$ cat config.mk
export PLATFORM = ihp-sg13g2
export DESIGN_NAME = ring_carrier_osc
export DESIGN_NICKNAME = d
export VERILOG_FILES = /design/src/rtl/audio_fx_pkg.sv /design/src/rtl/sine_quarter_rom.sv /design/src/rtl/ring_carrier_osc.sv
export SDC_FILE = /design/constraint.sdc
export NUM_CORES = 1
export LEC_CHECK = 0
export ABC_AREA = 1
export BUFFER_PORTS_ARGS = -buffer_cell sg13g2_buf_2
export CORE_UTILIZATION = 55
export CTS_CLUSTER_DIAMETER = 100
export DETAILED_ROUTE_END_ITERATION = 12
export PLACE_DENSITY = 0.83
export SKIP_LAST_GASP = 1
export SLEW_MARGIN = 20
export SYNTH_ARGS = -nofsm -noshare
export SYNTH_HDL_FRONTEND = slang
export SYNTH_SLANG_ARGS = --single-unit
export TNS_END_PERCENT = 30
$ cat constraint.sdc
create_clock -name clk -period 2.2 [get_ports clk]
set_input_delay 0.44 -clock clk [delete_from_list [all_inputs] [get_ports clk]]
set_output_delay 0.44 -clock clk [all_outputs]
set_load 0.02 [all_outputs]
$ cat src/rtl/audio_fx_pkg.sv
// Shared definitions for the audio effect chain: default widths for the
// carrier oscillator, the Q15 full-scale constant, the phase quadrant type
// and the quarter-wave sine table generator.
package audio_fx_pkg;

    localparam int PHASE_W_DEF   = 24;
    localparam int ROM_AW_DEF    = 8;
    localparam int AMP_SHIFT_DEF = 11;

    localparam int Q15_W   = 15;
    localparam int Q15_MAX = 32767;

    // Top two phase bits select one quarter of the sine period.
    typedef enum logic [1:0] {
        Q0 = 2'd0,
        Q1 = 2'd1,
        Q2 = 2'd2,
        Q3 = 2'd3
    } quad_t;

    // Quarter-wave entry i of a table with 2^aw entries, sampled at the
    // middle of each step so that mirroring the address is exact and the
    // table never has to hold the +/-32768 end point.
    function automatic logic [Q15_W-1:0] sine_entry(input int i, input int aw);
        real ang;
        real mag;
        ang = ($itor(i) + 0.5) * 3.14159265358979323846 / $itor(2 ** (aw + 1));
        mag = $itor(Q15_MAX) * $sin(ang);
        return Q15_W'($rtoi(mag + 0.5));
    endfunction

endpackage

$ cat src/rtl/sine_quarter_rom.sv
// Quarter-wave sine table with a registered read port. Contents are built
// at elaboration from sine_entry(); one clock of read latency.
module sine_quarter_rom
    import audio_fx_pkg::*;
#(
    parameter int ROM_AW = ROM_AW_DEF
) (
    input  logic              clk,
    input  logic              reset_n,
    input  logic [ROM_AW-1:0] addr,
    output logic [Q15_W-1:0]  data
);

    logic [Q15_W-1:0] rom_tab [2**ROM_AW];

    for (genvar i = 0; i < 2**ROM_AW; i++) begin : g_tab
        assign rom_tab[i] = sine_entry(i, ROM_AW);
    end

    // Registered table read.
    always_ff @(posedge clk or negedge reset_n) begin
        if (!reset_n) begin
            data <= '0;
        end else begin
            data <= rom_tab[addr];
        end
    end

endmodule

$ cat src/rtl/ring_carrier_osc.sv
// Sine carrier oscillator for the ring modulator. A phase accumulator steps
// once per sample tick; the current phase is folded onto a quarter-wave
// table, the sign is restored, and the Q15 result is scaled down and
// sign-extended to 32 bits with a one-cycle valid pulse, three clocks later.
module ring_carrier_osc
    import audio_fx_pkg::*;
#(
    parameter int                 PHASE_W   = PHASE_W_DEF,
    parameter int                 ROM_AW    = ROM_AW_DEF,
    parameter int                 AMP_SHIFT = AMP_SHIFT_DEF,
    parameter logic [PHASE_W-1:0] RESET_INC = '0
) (
    input  logic                clk,
    input  logic                reset_n,
    input  logic                sample_tick,
    input  logic                enable,
    input  logic                phase_sync,
    input  logic                freq_load,
    input  logic [PHASE_W-1:0]  freq_inc,
    output logic signed [31:0]  sin_out,
    output logic                sin_valid
);

    // Restore the sign of a table magnitude as a signed Q15 value.
    function automatic logic signed [15:0] to_q15(input logic [Q15_W-1:0] mag,
                                                  input logic             neg);
        logic signed [15:0] v;
        v = $signed({1'b0, mag});
        return neg ? -v : v;
    endfunction

    // Arithmetic down-scale of a Q15 sample into the 32-bit carrier range;
    // the shift floors toward minus infinity, matching the downstream math.
    function automatic logic signed [31:0] scale_amp(input logic signed [15:0] v);
        logic signed [31:0] w;
        w = {{16{v[15]}}, v};
        return w >>> AMP_SHIFT;
    endfunction

    logic [PHASE_W-1:0] phase;
    logic [PHASE_W-1:0] inc;
    logic [PHASE_W-1:0] phase_cur;
    logic [PHASE_W-1:0] phase_nxt;
    quad_t              quad_cur;
    logic [ROM_AW-1:0]  addr_cur;

    logic               vld_p0;
    logic               neg_p0;
    logic               zero_p0;
    logic [ROM_AW-1:0]  addr_p0;

    logic               vld_p1;
    logic               neg_p1;
    logic               zero_p1;
    logic [Q15_W-1:0]   rom_p1;

    logic               vld_p2;
    logic signed [31:0] sin_p2;

    // Phase seen by this cycle's lookup, its quadrant decode and the next phase.
    always_comb begin
        phase_cur = phase_sync ? '0 : phase;
        quad_cur  = quad_t'(phase_cur[PHASE_W-1 -: 2]);
        addr_cur  = phase_cur[PHASE_W-3 -: ROM_AW];
        if (quad_cur == Q1 || quad_cur == Q3) begin
            addr_cur = ~addr_cur;
        end
        phase_nxt = phase_cur;
        if (sample_tick && enable) begin
            phase_nxt = phase_cur + inc;
        end
    end

    // Phase accumulator and loadable increment; a load on a tick edge only
    // affects the following tick.
    always_ff @(posedge clk or negedge reset_n) begin
        if (!reset_n) begin
            phase <= '0;
            inc   <= RESET_INC;
        end else begin
            phase <= phase_nxt;
            if (freq_load) begin
                inc <= freq_inc;
            end
        end
    end

    // ---- stage p0: registered quadrant decode ----
    // Capture the folded table address and sign/zero flags of the current phase.
    always_ff @(posedge clk or negedge reset_n) begin
        if (!reset_n) begin
            vld_p0  <= 1'b0;
            neg_p0  <= 1'b0;
            zero_p0 <= 1'b0;
            addr_p0 <= '0;
        end else begin
            vld_p0  <= sample_tick;
            neg_p0  <= quad_cur[1];
            zero_p0 <= !enable;
            addr_p0 <= addr_cur;
        end
    end

    // ---- stage p1: table read ----
    sine_quarter_rom #(
        .ROM_AW (ROM_AW)
    ) u_rom (
        .clk     (clk),
        .reset_n (reset_n),
        .addr    (addr_p0),
        .data    (rom_p1)
    );

    // Carry the sign/zero flags alongside the table read.
    always_ff @(posedge clk or negedge reset_n) begin
        if (!reset_n) begin
            vld_p1  <= 1'b0;
            neg_p1  <= 1'b0;
            zero_p1 <= 1'b0;
        end else begin
            vld_p1  <= vld_p0;
            neg_p1  <= neg_p0;
            zero_p1 <= zero_p0;
        end
    end

    // ---- stage p2: sign, scale and present ----
    // Update the carrier only on a valid lookup; hold it between ticks.
    always_ff @(posedge clk or negedge reset_n) begin
        if (!reset_n) begin
            vld_p2 <= 1'b0;
            sin_p2 <= '0;
        end else begin
            vld_p2 <= vld_p1;
            if (vld_p1) begin
                sin_p2 <= zero_p1 ? '0 : scale_amp(to_q15(rom_p1, neg_p1));
            end
        end
    end

    assign sin_out   = sin_p2;
    assign sin_valid = vld_p2;

endmodule

==> results of run 1 <==
[state kept, by name (all words and copies together), names as in the netlist]
register / cells
addr_p0: 8
inc: 24
neg_p0: 1
neg_p1: 1
phase: 24
sin_out: 5
sin_valid: 1
u_rom.data: 15
vld_p0: 1
vld_p1: 1
zero_p0: 1
zero_p1: 1
[final timing paths]
| check | start | endpoint | slack [ns] | cells past startpoint |
|---|---|---|---|---|
| setup reg to reg | inc[0] | phase[2] | -0.02 | 25 |
| hold reg to reg | neg_p0 | neg_p1 | 0.19 | 0 |
| setup / recovery | phase_sync | phase[2] | -0.05 | 27 |
| hold / removal | neg_p0 | neg_p1 | 0.19 | 0 |
| max in group asynchronous | reset_n | addr_p0[0] | 1.26 | 4 |
| min in group asynchronous | reset_n | inc[8] | 0.38 | 1 |
[through the flow]
step | hold slack, ns | std cells | cell area (sq um) | power [uW] | worst slack, ns
global route | 0.194 | 1382 | 15400 | 6050 | -0.189
floorplan | 0.184 | 1153 | 13000 | 3490 | -0.0575
CTS | 0.190 | 1373 | 15300 | 5730 | 0.00424
detailed placement | 0.184 | 1316 | 14300 | 4100 | -0.345
finish | 0.192 | 1382 | 15400 | 5810 | -0.0486
global placement | 0.184 | 1316 | 14300 | 4070 | -0.229
[cell usage in the layout, fill, tap and decap left out]
cell,synthesis,final
nor4_1,4,4
nor2b_1,15,15
a221oi_1,17,17
nand2b_1,19,19
a21oi_1,110,110
nor3_1,24,24
dfrbpq_1,83,81
dfrbpq_2,0,2
nor2_1,162,162
o21ai_1,108,108
xor2_1,5,5
buf_8,2,1
and2_1,4,4
nand2_2,28,35
nand3_1,100,100
a21o_1,7,7
a21oi_2,1,1
inv_2,1,1
inv_16,0,1
a22oi_1,12,12
xnor2_1,16,16
nand4_1,14,14
nand3b_1,6,6
inv_1,144,157
buf_1,75,206
or2_1,1,1
buf_16,0,17
mux2_1,6,6
buf_2,1,71
nand2_1,184,177
inv_4,3,2
[power groups by stage]
stage / Combinational (uW) / Sequential (uW) / Clock, uW
after floorplan: 1100 / 2390 / 0
after global placement: 1660 / 2410 / 0
after detailed placement: 1680 / 2420 / 0
after CTS: 1710 / 2400 / 1620
after global routing: 1940 / 2420 / 1690
final: 1800 / 2400 / 1610
[final cells by class]
cell class	count	area, sq um	share of cell area
inverters	148	847	0.0551
clock inverters	13	70.8	0.00460
multi-input cells	843	7460	0.485
clock buffers	17	749	0.0487
repair buffers	278	2180	0.142
flip-flops and latches	83	4070	0.265
[timing repair]
item / 4_1_cts / 5_1_grt
setup buffers: 27 / 12
endpoints found under the hold margin: 0 / 0
pin swaps: 2 / 8
hold buffers: 0 / 0
gates resized for setup: 3 / 6
endpoints found under the setup margin: 3 / 7
[critical path, stage by stage]
cell     delay (ns)
buf_16         0.06
inv_16         0.03
nand3_1        0.09
o21ai_1        0.16
buf_1          0.10
buf_1          0.06
buf_1          0.07
buf_1          0.07
buf_1          0.07
buf_1          0.06
buf_1          0.06
buf_1          0.07
buf_1          0.07
buf_1          0.07
buf_1          0.06
buf_1          0.06
buf_1          0.06
buf_1          0.06
buf_1          0.06
buf_1          0.07
buf_1          0.07
buf_1          0.07
buf_1          0.07
buf_1          0.08
buf_1          0.08
xnor2_1        0.10
a21oi_1        0.08
[routing by layer]
metal,vias to the layer above,track usage,share of wire
Metal2,3956,0.331,0.41
Metal3,863,0.190,0.39
Metal5,-,0.00108,0.023
Metal4,117,0.0415,0.18
Metal1,4274,-,-
[cell families (layout without fill, tap and decap cells)]
kind of cell	count (synthesis)	in the layout	share of synthesized area
simple gates	561	561	0.353
compound gates	255	255	0.190
mux	6	6	0.00841
flops	83	83	0.314
buf+inv	227	456	0.111
xor+xnor	21	21	0.0236
==> results.yml, run 1 <==
detailed_routing:
  wl_metal3_mm: 14.0
  wl_metal2_mm: 15.0
  wl_per_cell_microns: 26.3
  drtIter0Drc: 1278
  num_vias: 9210
  route.detailed.drc: 0
  routed_wl_mm: 36.3
  drtAntennaViolNets: 0
  viasPerCell: 6.66
  drt_pass1_iterations: 5
  dr_wl_metal4_mm: 6.44
synth:
  yosysTopAreaCell: "dfrbpq_1"
  yosys.cell_types.count: 29
  synth.net_count: 1183
  synth_area_leaders: "dfrbpq_1, nand2_1, nor2_1"
  synth_cells: 1153
  syn-cell-area_sq_um: 12900
  ys.flop_type: "dfrbpq_1"
  syn_avg_cell_area_sq_um: 11.2
  synth_common_cells: "nand2_1, nor2_1, inv_1"
  ys_warn_count: 1
  synth_most_common_cell: "nand2_1"
  seq_area_frac_synth: 0.314
  synth_top_area_share: 0.314
  ys_ff_latch: 83
floorplanning:
  start_util: 0.559
  ios: 63
  die_h_microns: 188
  fp.dieW_microns: 188
  tap_cells: 0
  core_sq_um: 23200
  rows: 40
  die_area_sq_um: 35500
global_routing:
  grt_pass1_vias: 8485
  antenna_found_initial: 0
  globalRouteTotalUtil: 0.136
  grt_pass1_wl_mm: 55.8
  grt_start_max_net_pins: 17
  grt_overflow: 0
placement:
  portBuffers: 62
  detailedPlacementHpwl_mm: 28.0
  gp_congestion: 0.715
clock_tree:
  cts_buffer_depth: 2
  htreeDepth: 4
  clk_pin_slew_ns: 0.03
  cts_buffers: 17
  clock_latency_ns: 0.30
  cts-root-buf: "buf_8"
  cts_tree: "built"
  cts_sinks: 83
layout:
  drive_gt1_frac: 0.0948
  antenna_cells: 0
  fin_util: 0.665
  fill_cells: 1218
  syn_to_final_growth_pct: 18.9
  final_nets: 1401
sta:
  timing.final.ws_setup_ns: -0.0486
  fmaxAchievable_ghz: 0.445
  fin_crit_ns: 2.25
  setup_violations: 4
  fanout_violations: 1
  rsz0062_at_grt: "yes"
  finalHoldViolCount: 0
  clock_skew_ns: 0.0125
  slew_viol_final: 0
  setup-tns-final_ns: -0.126
  tightest_slew_ns: 0.439
  max_slew_margin: 0.825
  fin_crit_sh: 1.02
pwr:
  switchingPower_uw: 1790
  ir_worst_vdd_mv: 16.3
  swShare: 0.309
  p_leak_uw: 0.572
  clkPwrFrac: 0.277
  p_seq_frac: 0.413
  p_per_area_nw_per_um2: 378
  comb_power_share: 0.310
  cellInternalPower_uw: 4020
critical_path:
  cp_max_fo: 6
  crit_path_start_kind: "input port"
  setup.worst_path.end_class: "flop"
  path_class: "in -> reg"
  cp.required_ns: 2.38
  cp.arrival_ns: 2.43
job:
  maxCapViolCount: 0
outcome:
  status: "finished, violations left"
  violations: "fanout limit, setup timing"
hold_path:
  hp-class: "reg -> reg"
(Power assumes the default switching activity.)
==> inputs of run 2 (changes only) <==
--- a/config.mk
+++ b/config.mk
@@ -10,10 +10,11 @@
 export CORE_UTILIZATION = 55
 export CTS_CLUSTER_DIAMETER = 100
 export DETAILED_ROUTE_END_ITERATION = 12
-export PLACE_DENSITY = 0.83
+export PLACE_DENSITY = 0.82
 export SKIP_LAST_GASP = 1
 export SLEW_MARGIN = 20
 export SYNTH_ARGS = -nofsm -noshare
 export SYNTH_HDL_FRONTEND = slang
+export SYNTH_HIERARCHICAL = 1
 export SYNTH_SLANG_ARGS = --single-unit
 export TNS_END_PERCENT = 30
==> results.yml, run 2 <==
placement:
  detailedPlacementHpwl_mm: 28.2
  gp_congestion: 0.675
  portBuffers: 62
detailed_routing:
  drtIter0Drc: 1121
  drtAntennaViolNets: 0
  viasPerCell: 6.58
  wl_per_cell_microns: 26.3
  drt_pass1_iterations: 5
  route.detailed.drc: 0
  routed_wl_mm: 38.1
  num_vias: 9546
clock_tree:
  htreeDepth: 4
  cts_buffer_depth: 2
  cts-root-buf: "buf_8"
  clk_pin_slew_ns: 0.03
  clock_latency_ns: 0.30
  cts_buffers: 17
  postCtsHoldBufs: 0
  cts_tree: "built"
  cts_sinks: 83
critical_path:
  r2r_cells: 28
  cpMaxStageDelayCell: "o21ai_1"
  cp.required_ns: 2.37
  critPathMaxStageDelay_ns: 0.17
  timing.rr.start: "inc[0]"
  path_class: "in -> reg"
  crit_path_start_kind: "input port"
  path_common_cell: "buf_1"
  setup.worst_path.end_class: "flop"
  rrSetupSlack_ns: -0.34
  cp_max_fo: 6
  cp.arrival_ns: 2.74
  worst_r2r_endpoint: "phase[7]"
layout:
  antenna_cells: 0
  largestRegisters: "inc: 24 flops, phase: 24 flops, u_rom/data: 15 flops"
  final_cell_mix: "nand2_1, buf_1, nor2_1, inv_1, a21oi_1"
  drive_gt1_frac: 0.128
  final_nets: 1469
  fin_util: 0.656
  syn_to_final_growth_pct: 16.3
  final_common_cell: "nand2_1"
outcome:
  status: "finished, violations left"
  violations: "fanout limit, setup timing"
synth:
  synth_cells: 1210
  syn-cell-area_sq_um: 13800
  seq_area_frac_synth: 0.296
  synth.net_count: 1240
  ys_warn_count: 4
  synth_area_leaders: "dfrbpq_1, nand2_1, a21oi_1"
  ys.flop_type: "dfrbpq_1"
  yosys.cell_types.count: 35
  yosysTopAreaCell: "dfrbpq_1"
  synth_common_cells: "nand2_1, nor2_1, a21oi_1"
  ys_ff_latch: 83
  syn_avg_cell_area_sq_um: 11.4
  synth_most_common_cell: "nand2_1"
  synth_top_area_share: 0.296
sta:
  fanout_violations: 1
  timing.final.ws_setup_ns: -0.373
  rsz0062_at_grt: "yes"
  fin_crit_sh: 1.17
  max_slew_margin: 0.854
  tightest_slew_ns: 0.365
  finalHoldViolCount: 0
  clock_skew_ns: 0.00685
  slew_viol_final: 0
  setup_violations: 8
  fmaxAchievable_ghz: 0.389
  fin_crit_ns: 2.57
  setup-tns-final_ns: -2.06
floorplanning:
  die_h_microns: 193
  ios: 63
  rows: 41
  die_area_sq_um: 37300
  core_sq_um: 24400
  tap_cells: 0
  fp.dieW_microns: 193
  start_util: 0.564
pwr:
  ir_worst_vdd_mv: 14.5
  p_leak_uw: 0.624
  p_per_area_nw_per_um2: 372
  total_power_uw: 5950
hold_path:
  hp-class: "reg -> reg"
  hold-path-endpoint: "neg_p1"
  holdPathStages: 0
  hp-start: "neg_p0"
global_routing:
  grt_overflow: 0
  antenna_found_initial: 0
  globalRouteTotalUtil: 0.136
  grt_start_max_net_pins: 17
  grt_pass1_vias: 8673
  grt_pass1_wl_mm: 58.2
job:
  maxCapViolCount: 0
==> run 2: cell types whose count changed in the layout (fill, tap and decap cells not counted), moves of 14 or more <==
| cell | delta |
|---|---|
| nand2_1 | +72 |
| inv_1 | -32 |
| nor2_1 | -31 |
| nand2_2 | +25 |
| a21oi_1 | +15 |
| a221oi_1 | -15 |
| buf_1 | +15 |
| nor2_2 | +15 |
| nor3_1 | -14 |
==> run 2: metal layers <==
layer | track usage | wire, microns | up-vias | share of wire
Metal3 | 0.194 | 15000 | 855 | 0.39
Metal4 | 0.0270 | 6280 | 56 | 0.16
Metal2 | 0.341 | 16400 | 4204 | 0.43
Metal1 | - | - | 4431 | -
Metal5 | 0 | 382 | - | 0.010
==> run 2: timing repair <==
| item | in CTS | in global routing |
|---|---|---|
| gates resized for setup | 4 | 4 |
| pin swaps | 5 | 3 |
| endpoints found under the hold margin | 0 | 0 |
| setup buffers | 64 | 9 |
| endpoints found under the setup margin | 5 | 12 |
| gates cloned | 0 | 0 |
==> run 2: cell type report <==
cell class,instances,area [sq um]
multi-input combinational,920,8060
inverter,128,782
clock inverter,13,70.8
clock buffer,17,749
fill,1274,8400
timing repair buffer,289,2270
sequential,83,4070
==> run 2: worst max path at each step <==
| stage | start | endpoint |
|---|---|---|
| finish | phase_sync | phase[7] |
| global route | phase_sync | phase[23] |
| CTS | phase_sync | phase[22] |
| detailed placement | phase_sync | phase[22] |
| global placement | phase_sync | phase[22] |
| floorplan | phase_sync | phase[23] |
==> run 2: through the flow <==
step	instances	hold slack, ns	setup slack (ns)	cell area, sq um
2_1_floorplan	1210	0.184	-0.129	13800
3_3_place_gp	1369	0.184	-0.343	14800
3_5_place_dp	1369	0.184	-0.442	14800
4_1_cts	1463	0.189	-0.0926	16100
5_1_grt	1450	0.191	-0.528	16000
6_report	1450	0.190	-0.373	16000
==> run 2: worst max-delay path, delay by kind of cell <==
| kind | cells | cell delay (ns) |
|---|---|---|
| simple gates | 9 | 0.77 |
| buf+inv | 19 | 1.29 |
| compound gates | 2 | 0.24 |
==> run 2: cells by family after synthesis <==
| kind of cell | count (synthesis) | synth area share |
|---|---|---|
| AOI/OAI and AO/OA | 259 | 0.176 |
| xor gates and xnor gates | 19 | 0.0200 |
| buffers and inverters | 207 | 0.119 |
| DFF | 83 | 0.296 |
| muxes | 4 | 0.00528 |
| and+or+nand+nor | 638 | 0.385 |
==> run 2: report_power, final <==
part           internal, uW  switching, uW  total [uW]
sequential             2330           84.9        2420
clock                  1110            507        1610
combinational           627           1290        1920
